--- src/rtl/control_sequencer.sv ---
// Multi-cycle fetch/decode/execute/memory sequencer for the 9-bit CPU.
// Optional retired-instruction counter is enabled by defining CTRL_PERF_EN.
module control_sequencer #(
  parameter int unsigned IW       = 9,
  parameter int unsigned MAX_WAIT = 8,
  parameter int unsigned CNT_W    = 16
) (
  input  logic          clk,
  input  logic          reset,
  input  logic          start,
  input  logic [IW-1:0] instr,
  input  logic          instr_valid,
  input  logic          mem_ack,
  output logic          fetch_req,
  output logic          pc_inc,
  output logic          mem_sel,
  output logic          alu_en,
  output logic          alu_rs,
  output logic          loadEn,
  output logic          storEn,
  output logic          jump2sub,
  output logic [3:0]    reg_src,
  output logic [3:0]    reg_dst,
  output logic [3:0]    math_op,
  output logic [3:0]    reg_op,
  output logic [3:0]    instr_o,
  output logic          busy,
  output logic          done,
  output logic          err
`ifdef CTRL_PERF_EN
  ,
  output logic [CNT_W-1:0] retired
`endif
);

  typedef enum logic [2:0] {StIdle, StFetch, StDecode, StExec, StMem, StHalt} state_e;

  typedef struct packed {
    logic       mem_sel;
    logic       alu_en;
    logic       alu_rs;
    logic       load;
    logic       store;
    logic       j2s;
    logic [3:0] src;
    logic [3:0] dst;
    logic [3:0] math;
    logic [3:0] rop;
    logic [3:0] imm;
  } dec_t;

  state_e        state_q, state_d;
  logic [IW-1:0] ir_q, ir_d;
  dec_t          dec_q, dec_d, dec_w, dec_o;
  logic [7:0]    wait_q, wait_d;
  logic          err_q, err_d;
  logic          dec_halt, unary, ext_bad;

  if (IW > 9) begin : g_ext
    assign ext_bad = |ir_q[IW-1:9];
  end else begin : g_no_ext
    assign ext_bad = 1'b0;
  end

  // Instruction table decode of the held IR.
  always_comb begin
    dec_w     = '0;
    dec_halt  = 1'b0;
    unary     = 1'b0;
    dec_w.imm = ir_q[3:0];
    if (!ir_q[8]) begin
      dec_w.rop = 4'd14;
      dec_w.dst = ir_q[7:4];
      dec_w.src = ir_q[3:0];
    end else begin
      unique case (ir_q[7:4])
        4'h0: begin
          dec_w.load    = 1'b1;
          dec_w.mem_sel = ir_q[3];
          dec_w.dst     = {1'b0, ir_q[2:0]};
        end
        4'h1: begin
          dec_w.store   = 1'b1;
          dec_w.mem_sel = ir_q[3];
          dec_w.src     = {1'b0, ir_q[2:0]};
        end
        4'h2: dec_w.rop = 4'd12;
        4'h3: dec_w.rop = 4'd13;
        4'h4, 4'h5, 4'h6, 4'h7, 4'h8, 4'h9: begin
          dec_w.rop = ir_q[7:4] - 4'd3;
          unary     = 1'b1;
        end
        4'hA, 4'hB: begin
          dec_w.alu_en = 1'b1;
          dec_w.alu_rs = ir_q[4];
          dec_w.math   = ir_q[3:0];
        end
        4'hC: begin
          dec_w.rop = 4'd8;
          unary     = 1'b1;
        end
        4'hD: begin
          dec_w.rop = 4'd9;
          unary     = 1'b1;
        end
        4'hE: begin
          dec_w.rop = ir_q[3] ? 4'd10 : 4'd7;
          dec_w.dst = {1'b0, ir_q[2:0]};
          dec_w.src = {1'b0, ir_q[2:0]};
        end
        default: begin
          case (ir_q[3:0])
            4'h0, 4'h1, 4'h2, 4'h3: dec_w.rop = 4'd11;
            4'hC:                   dec_w.rop = 4'd15;
            4'hD:                   dec_w.j2s = 1'b1;
            default:                dec_halt  = 1'b1;
          endcase
        end
      endcase
    end
    if (unary) begin
      dec_w.dst = ir_q[3:0];
      dec_w.src = ir_q[3:0];
    end
  end

  always_comb begin
    state_d = state_q;
    ir_d    = ir_q;
    dec_d   = dec_q;
    wait_d  = wait_q;
    err_d   = err_q;
    unique case (state_q)
      StIdle, StHalt: if (start) state_d = StFetch;
      StFetch: begin
        if (instr_valid) begin
          ir_d    = instr;
          state_d = StDecode;
        end
      end
      StDecode: begin
        dec_d = dec_w;
        if (ext_bad) begin
          err_d   = 1'b1;
          state_d = StHalt;
        end else if (dec_halt) begin
          state_d = StHalt;
        end else begin
          state_d = StExec;
        end
      end
      StExec: begin
        wait_d  = '0;
        state_d = (dec_q.load || dec_q.store) ? StMem : StFetch;
      end
      StMem: begin
        if (mem_ack) begin
          state_d = StFetch;
        end else if (wait_q == 8'(MAX_WAIT - 1)) begin
          err_d   = 1'b1;
          state_d = StHalt;
        end else begin
          wait_d = wait_q + 8'd1;
        end
      end
      default: state_d = StIdle;
    endcase
  end

  always_ff @(posedge clk) begin
    if (reset) begin
      state_q <= StIdle;
      ir_q    <= '0;
      dec_q   <= '0;
      wait_q  <= '0;
      err_q   <= 1'b0;
    end else begin
      state_q <= state_d;
      ir_q    <= ir_d;
      dec_q   <= dec_d;
      wait_q  <= wait_d;
      err_q   <= err_d;
    end
  end

  // Decoded fields are visible only while the instruction is executing or waiting on memory.
  always_comb begin
    dec_o     = (state_q == StExec || state_q == StMem) ? dec_q : '0;
    fetch_req = (state_q == StFetch);
    pc_inc    = (state_q == StExec);
    busy      = (state_q == StFetch) || (state_q == StDecode) ||
                (state_q == StExec) || (state_q == StMem);
    done      = (state_q == StHalt);
    err       = err_q;
    mem_sel   = dec_o.mem_sel;
    alu_en    = dec_o.alu_en;
    alu_rs    = dec_o.alu_rs;
    loadEn    = dec_o.load;
    storEn    = dec_o.store;
    jump2sub  = dec_o.j2s;
    reg_src   = dec_o.src;
    reg_dst   = dec_o.dst;
    math_op   = dec_o.math;
    reg_op    = dec_o.rop;
    instr_o   = dec_o.imm;
  end

`ifdef CTRL_PERF_EN
  logic             retire;
  logic [CNT_W-1:0] retired_q;

  assign retire = ((state_q == StExec) && !(dec_q.load || dec_q.store)) ||
                  ((state_q == StMem) && mem_ack);

  always_ff @(posedge clk) begin
    if (reset) begin
      retired_q <= '0;
    end else if (retire) begin
      retired_q <= retired_q + 1'b1;
    end
  end

  assign retired = retired_q;
`endif

endmodule

--- config.mk ---
export PLATFORM = ihp-sg13g2
export DESIGN_NAME = control_sequencer
export DESIGN_NICKNAME = d
export VERILOG_FILES = /design/src/rtl/control_sequencer.sv
export SDC_FILE = /design/constraint.sdc
export NUM_CORES = 1
export LEC_CHECK = 0
export BUFFER_PORTS_ARGS = -buffer_cell sg13g2_buf_2
export CORE_UTILIZATION = 40
export DETAILED_ROUTE_END_ITERATION = 10
export GPL_TIMING_DRIVEN = 0
export SLEW_MARGIN = 10
export SYNTH_ARGS = -nofsm -noshare
export SYNTH_HDL_FRONTEND = slang
export SYNTH_SLANG_ARGS = --single-unit
--- constraint.sdc ---
create_clock -name clk -period 1 [get_ports clk]
set_clock_uncertainty 0.1 [all_clocks]
set_input_delay 0.1 -clock clk [delete_from_list [all_inputs] [get_ports clk]]
set_output_delay 0.1 -clock clk [all_outputs]
set_load 0.01 [all_outputs]
==> results by group, run 1 <==
Outcome
  – Status: complete, but fails checks
  – Failing checks: setup timing

Layout
  – Commonest non-fill, non-tap cell in the layout: buf_2
  – Nets@finish: 512
  – Fin area: 7140 µm²
  – Most frequent cells in the layout: buf_2, tiehi, buf_1
  – Share of cells above drive strength 1: 31.0%
  – Cell Count, Final, Fillers Out: 503
  – N_diodes: 0
  – Area growth, synth to finish: 50.3%

GRT
  – Vias in the first global route: 2740
  – First-pass GRT wire length: 17400 µm
  – Largest net degree at the start of global routing: 9
  – Total GRT Usage: 7.54%
  – Initial antenna violation count: 0
  – Grt ovf: 0

Route
  – Final WL: 11200 µm
  – WL Metal2: 6170 µm
  – Drt drc: 0
  – Via Count: 2721
  – Routed len/inst: 22.3 µm
  – DR pass1 iterations: 4
  – Metal4 Wirelength: 652 µm
  – WL Metal3: 4400 µm
  – Avg Vias per Cell: 5.41
  – Detail Route Antenna Nets: 0
  – DR iter-0 viols: 175

Placement
  – Post-DP HPWL: 7750 µm
  – Cell area after placement: 5630 µm²
  – Placed insts: 429
  – IO Port Bufs: 43
  – GPL Wtd Cong: 0.479

Die
  – Die height: 144 µm
  – # Taps: 0
  – Die ar.: 20700 µm²
  – Die Wd: 144 µm
  – Core area: 11500 µm²
  – Top Ports: 45
  – # rows: 28
  – Starting Density: 41.4%

Hold path
  – Hold crit path type: input pin to flip-flop
  – Hold path startpoint: start

Timing
  – Final Hold Vio Count: 0
  – Worst Max-Slew Pin Slew: 0.207 ns
  – Max-slew violations: 0
  – Final min period: 1.36 ns
  – Slew margin rel.: 91.7%
  – Max Freq: 733 MHz
  – RSZ-0062 raised after global routing: true
  – Fin crit share: 136%
  – Post-Route Setup TNS: -20.09 ns
  – Max-fanout violation count: 0
  – Hold WS: 0.0544 ns
  – Setup ws final: -0.364 ns
  – Final setup violation count: 76

Clock tree
  – Clk slew on worst S/H paths: 0.05 ns
  – CTS sink cnt: 47
  – H-tree levels: 3
  – Worst-skew pair later-pin latency: 0.25 ns
  – Root Driver: buf_4
  – CTS Buffer Depth: 2
  – TritonCTS buffer count: 9
  – CTS tree: done

Pwr
  – Pleak: 0.323 µW
  – Clk pwr share: 14.2%
  – Flop pwr share: 47.9%
  – Power per cell area: 832 nW/µm²
  – Worst IR Drop VDD: 14900 µV
  – Comb pwr share: 37.8%
  – Switching share of power: 25.4%
  – P_int: 4430 µW
  – Net switching power: 1510 µW

Setup path
  – Slowest stage delay, CP: 0.21 ns
  – Crit path cell chain: nor2b_2 -> nand2_2 -> o21ai_1 -> buf_4 -> buf_1 -> buf_8 -> and2_1 -> buf_2
  – Type of origin of the critical path: flip-flop
  – Reg2reg start: state_q[1]
  – Worst Path Buf+Inv: 4
  – Worst EP arrival: 1.16 ns
  – Slowest cell on crit path: dfrbpq_2
  – Cell family with most CP delay: buffers and inverters
  – Critical path type: flip-flop to primary output
  – Crit path from: state_q[1]
  – Critical Path RT: 0.80 ns
  – Crit. End Element: primary output
  – Worst Path Max Fanout: 4

Logic synthesis
  – Yosys warning count: 1
  – Synth Area per Inst: 14.8 µm²
  – Compound-Gate Fraction of Synth Area: 15.3%
  – Post-Syn Instances: 320
  – Area leader, netlist: dfrbpq_1
  – XOR/XNOR Fraction of Synth Area: 2.14%
  – Largest family of logic cells by synthesized area: simple AND/OR/NAND/NOR gates
  – Simple-gate share of the synthesized area: 27.8%
  – FF+latch count, synth: 47
  – Synth top area cells: dfrbpq_1, a21oi_1, nand2_1
  – Post-synthesis sequential area ratio: 48.5%
  – Top cell type's share of synthesized area: 48.5%
  – Area of the mapped netlist: 4750 µm²
  – Mux contribution to synthesized area: 0.764%
  – Post-synthesis cell type count: 31

Run
  – Maxcap violations: 0
## flip-flops by register name (all words and copies together) (netlist names)
register	count
dec_q	26
ir_q	9
wait_q	8
state_q	3
err	1
## synth_stat cells
cell      number
o21ai_1       19
nor4_2         3
dfrbpq_1      47
and2_1        32
xor2_1         5
nand4_1        6
nand2b_2       1
and4_1         2
or2_1          2
nand3_1        2
buf_1         14
a221oi_1       3
inv_1         14
a21oi_1       38
tiehi          1
buf_2          6
nor3_2         1
nand2b_1       7
mux2_1         2
a21o_1         1
buf_8          1
and3_1         1
nor2b_1        3
nand3b_1       1
nor3_1         6
xnor2_1        2
nand2_1       46
nor2_1        38
or3_1          1
a22oi_1       14
nor2b_2        1
## worst reg2reg max path, stage by stage (launching register included)
cell and delay [ns]:
dfrbpq_2 0.21, nor2b_2 0.12, buf_1 0.08, buf_2 0.07, buf_1 0.07, nand2b_1 0.07
buf_2 0.10, buf_8 0.09, buf_1 0.08, a21oi_1 0.10, a22oi_1 0.08, nor2_1 0.06
## cell type report
class | count | area (µm²)
inverters | 14 | 83.5
plain buffers | 18 | 270
clock buffers | 15 | 174
multi-input cells | 237 | 2340
flip-flops and latches | 47 | 2320
fillers | 607 | 4340
clock inverters | 1 | 5.44
tie cells | 47 | 341
repair buffers | 124 | 1610
## power groups by stage
stage          clock, µW  combinational, µW  sequential (µW)
4_1_cts              862               2040             2830
3_5_place_dp           0               1130             2870
6_report             846               2250             2850
2_1_floorplan          0                756             2850
5_1_grt              945               2430             2860
3_3_place_gp           0               1020             2870
## stage by stage
step / utilization (%) / total power (µW) / setup slack, ns
floorplan: - / 3600 / -0.104
global placement: 47.7 / 3890 / -0.400
detailed placement: 49.0 / 4000 / -0.587
CTS: 59.8 / 5730 / -0.385
global route: 62.2 / 6230 / -0.459
finish: 62.2 / 5940 / -0.364
## routing by layer
| metal | part of all wire, % | vias up | GRT usage (%) |
|---|---|---|---|
| Metal4 | 5.8 | 2 | 0.407 |
| Metal3 | 39 | 95 | 10.9 |
| Metal5 | 0.16 | - | 0 |
| Metal2 | 55 | 1188 | 20.0 |
| Metal1 | - | 1436 | - |
## cell families after synthesis
kind of cell              after synthesis
and+or+nand+nor                       153
AOI/OAI and AO/OA                      75
DFF                                    47
buffers and inverters                  35
xor gates and xnor gates                7
muxes                                   2
other                                   1
## repair_timing
item	4_1_cts	5_1_grt
hold buffers	10	0
resized for setup	97	37
endpoints found under the hold margin	11	0
pin swaps	22	30
setup buffers	46	17
setup endpoints to repair	77	77
## path summary, 6_finish.rpt
check,to,cells past startpoint,slack [ns]
setup / recovery,instr_o[2],8,-0.36
hold reg to reg,dec_q[12],2,0.19
hold / removal,state_q[0],5,0.05
setup reg to reg,dec_q[13],11,-0.33
Power figures use the tool's default switching activity.
==> run 2, diff against run 1 <==
--- a/config.mk
+++ b/config.mk
@@ -9,6 +9,7 @@
 export CORE_UTILIZATION = 40
 export DETAILED_ROUTE_END_ITERATION = 10
 export GPL_TIMING_DRIVEN = 0
+export SETUP_SLACK_MARGIN = 0.3
 export SLEW_MARGIN = 10
 export SYNTH_ARGS = -nofsm -noshare
 export SYNTH_HDL_FRONTEND = slang
==> constraint.sdc (replaced) <==
create_clock -name clk -period 1.3 [get_ports clk]
set_clock_uncertainty 0.1 [all_clocks]
set_input_delay 0.13 -clock clk [delete_from_list [all_inputs] [get_ports clk]]
set_output_delay 0.13 -clock clk [all_outputs]
set_load 0.01 [all_outputs]
==> run 2 against run 1 <==
The run still ends with setup timing unresolved; power decreased by 23%; sequential share of layout area decreased by 0.62 points; sequential power decreased by 24%; count of clock-buffer cells in the layout unchanged; via count decreased by 3.2%; final area increased by 1.7%; final cell count decreased by 0.60%; critical endpoint is now reg_dst[2].
==> results by group, run 2 (same netlist as run 1, synthesis figures left out) <==
Outcome
  – Status: complete, but fails checks
  – Failing checks: setup timing

GRT
  – Total GRT Usage: 7.54% (unchanged)
  – Vias in the first global route: 2743 (+0.11%)
  – Grt ovf: 0 (unchanged)
  – Largest net degree at the start of global routing: 9 (unchanged)
  – Initial antenna violation count: 0 (unchanged)
  – First-pass GRT wire length: 17400 µm (unchanged)

Setup path
  – Reg2Reg Depth: 11 (unchanged)
  – Reg2reg end: dec_q[18]
  – Critical Path RT: 1.07 ns (+0.27 ns)
  – Worst EP arrival: 1.17 ns (about the same)
  – Slowest cell on crit path: dfrbpq_2
  – Cell family with most CP delay: buffers and inverters
  – Reg2reg start: state_q[2]
  – Worst Path Buf+Inv: 5 (+1)
  – Crit. End Element: primary output
  – Type of origin of the critical path: flip-flop
  – Cell repeated most along the worst path: buf_8
  – Worst Path Max Fanout: 8 (+4)
  – Critical path type: flip-flop to primary output
  – Slowest stage delay, CP: 0.19 ns (-0.02 ns)
  – Crit path cell chain: buf_8 -> nor2b_2 -> nand2_2 -> o21ai_1 -> buf_4 -> buf_8 -> buf_16 -> and2_1 -> buf_2
  – R2R Setup Slk: -0.05 ns (+0.28 ns)

Timing
  – Max Freq: 712 MHz
  – Max-slew violations: 0 (unchanged)
  – Max-fanout violation count: 0 (unchanged)
  – Setup ws final: -0.104 ns (+0.260 ns)
  – Slew margin rel.: 90.4% (-1.4 points)
  – RSZ-0062 raised after global routing: true
  – Hold WS: 0.0847 ns (+0.0303 ns)
  – Worst Max-Slew Pin Slew: 0.241 ns (+0.0340 ns)
  – Final Hold Vio Count: 0 (unchanged)
  – Final setup violation count: 47 (-38%)
  – Fin crit share: 108%
  – Final min period: 1.40 ns

Route
  – DR pass1 iterations: 4 (unchanged)
  – Avg Vias per Cell: 5.27 (-2.6%)
  – Final WL: 11000 µm (-2.0%)
  – Via Count: 2634 (-3.2%)
  – DR iter-0 viols: 184 (+5.1%)
  – Routed len/inst: 22.0 µm (-1.4%)
  – Detail Route Antenna Nets: 0 (unchanged)
  – Drt drc: 0 (unchanged)

Layout
  – Share of cells above drive strength 1: 37.2% (+6.2 points)
  – Commonest non-fill, non-tap cell in the layout: buf_2
  – Largest regs: dec_q (26), ir_q (9), wait_q (8)
  – Max reg flops: 26 (unchanged)
  – Fin area: 7260 µm² (+1.7%)
  – Fillers: 592 (-2.5%)
  – N_diodes: 0 (unchanged)
  – Area growth, synth to finish: 52.9%
  – Most frequent cells in the layout: buf_2, tiehi, buf_1, dfrbpq_1, and2_1
  – Nets@finish: 509 (-0.59%)
  – Biggest register: dec_q

Hold path
  – Sink of the worst hold path: state_q[0]
  – Hold path startpoint: start
  – Hold path depth: 5 (unchanged)
  – Hold crit path type: input pin to flip-flop

Die
  – Die height: 144 µm (unchanged)
  – Die ar.: 20700 µm² (unchanged)
  – Top Ports: 45 (unchanged)
  – Core area: 11500 µm² (unchanged)
  – # rows: 28 (unchanged)
  – # Taps: 0 (unchanged)
  – Starting Density: 41.4% (unchanged)
  – Die Wd: 144 µm (unchanged)

Clock tree
  – CTS Buffer Depth: 2 (unchanged)
  – CTS sink cnt: 47 (unchanged)
  – Root Driver: buf_4
  – Worst-skew pair later-pin latency: 0.23 ns (-0.02 ns)
  – TritonCTS buffer count: 9 (unchanged)
  – H-tree levels: 3 (unchanged)
  – CTS tree: done
  – Clk slew on worst S/H paths: 0.05 ns (about the same)

Placement
  – GPL Wtd Cong: 0.479 (about the same)
  – Cell area after placement: 5690 µm² (+1.1%)
  – Post-DP HPWL: 7670 µm (-1.0%)
  – IO Port Bufs: 43 (unchanged)

Pwr
  – Pleak: 0.319 µW (-1.1%)
  – Power per cell area: 632 nW/µm² (-24%)
  – Worst IR Drop VDD: 7100 µV (-52%)

Run
  – Maxcap violations: 0 (unchanged)
## run 2: changes by cell type in the layout (fill, tap and decap cells not counted), sizes merged
cell / delta
buf: -3
## run 2: metal layers
| layer | part of all wire (%) | routed length (µm) | vias up | global-route usage (%) |
|---|---|---|---|---|
| Metal5 | 0.20 | 22 | - | 0.0177 |
| Metal3 | 40 | 4350 | 89 | 11.2 |
| Metal2 | 56 | 6130 | 1125 | 20.0 |
| Metal4 | 4.6 | 512 | 2 | 0.0452 |
| Metal1 | - | - | 1418 | - |
## run 2: power by group
part	internal (µW)	total (µW)	switching (µW)
registers	2120	2180	59.2
logic	993	1780	786
clock network	309	634	325
total	3420	4590	1170
## run 2: repair_timing
| action | CTS | global route |
|---|---|---|
| pin swaps | 39 | 26 |
| hold endpoints to repair | 11 | 0 |
| setup endpoints to repair | 76 | 77 |
| resized for setup | 117 | 30 |
| hold buffers | 10 | 0 |
| setup buffers | 36 | 9 |
## run 2: worst max-delay path by stage
stage               startpoint          to  slack (ns)  cells after the start
CTS                 state_q[2]  reg_dst[1]       -0.11                      9
detailed placement  state_q[1]  reg_dst[1]       -0.18                      8
finish              state_q[2]  reg_dst[2]       -0.10                      9
global placement     wait_q[5]  state_q[2]        0.05                      5
floorplan           state_q[2]   wait_q[6]        0.20                      6
global route        state_q[2]   reg_op[2]       -0.19                      9
## run 2: tightest hold or removal path, delay by kind of cell
family                 cells  cell delay [ns]
multiplexers               1             0.09
buffers and inverters      1             0.06
AO/OA/AOI/OAI              1             0.04
AND/OR/NAND/NOR            2             0.08
## run 2: through the flow
stage	TNS [ns]	utilization (%)	total power [µW]	std cells	worst slack, ns
after global routing	-7.12	63.3	4810	500	-0.194
after detailed placement	-3.35	49.5	3150	429	-0.176
after floorplan	0	-	2840	366	0.196
after CTS	-2.22	61.5	4500	491	-0.108
final	-2.65	63.3	4590	500	-0.104
after global placement	0	48.3	3070	409	0.0530
## run 2: cell type report
type                    count  area, µm²  share of cell area, %
tie cells                  47        341                   4.70
flip-flops and latches     47       2310                   31.8
clock inverters             1       5.44                 0.0749
clock buffers              15        174                   2.40
inverters                  14       83.5                   1.15
multi-input cells         237       2490                   34.3
repair buffers            118       1530                   21.0
plain buffers              21        332                   4.57
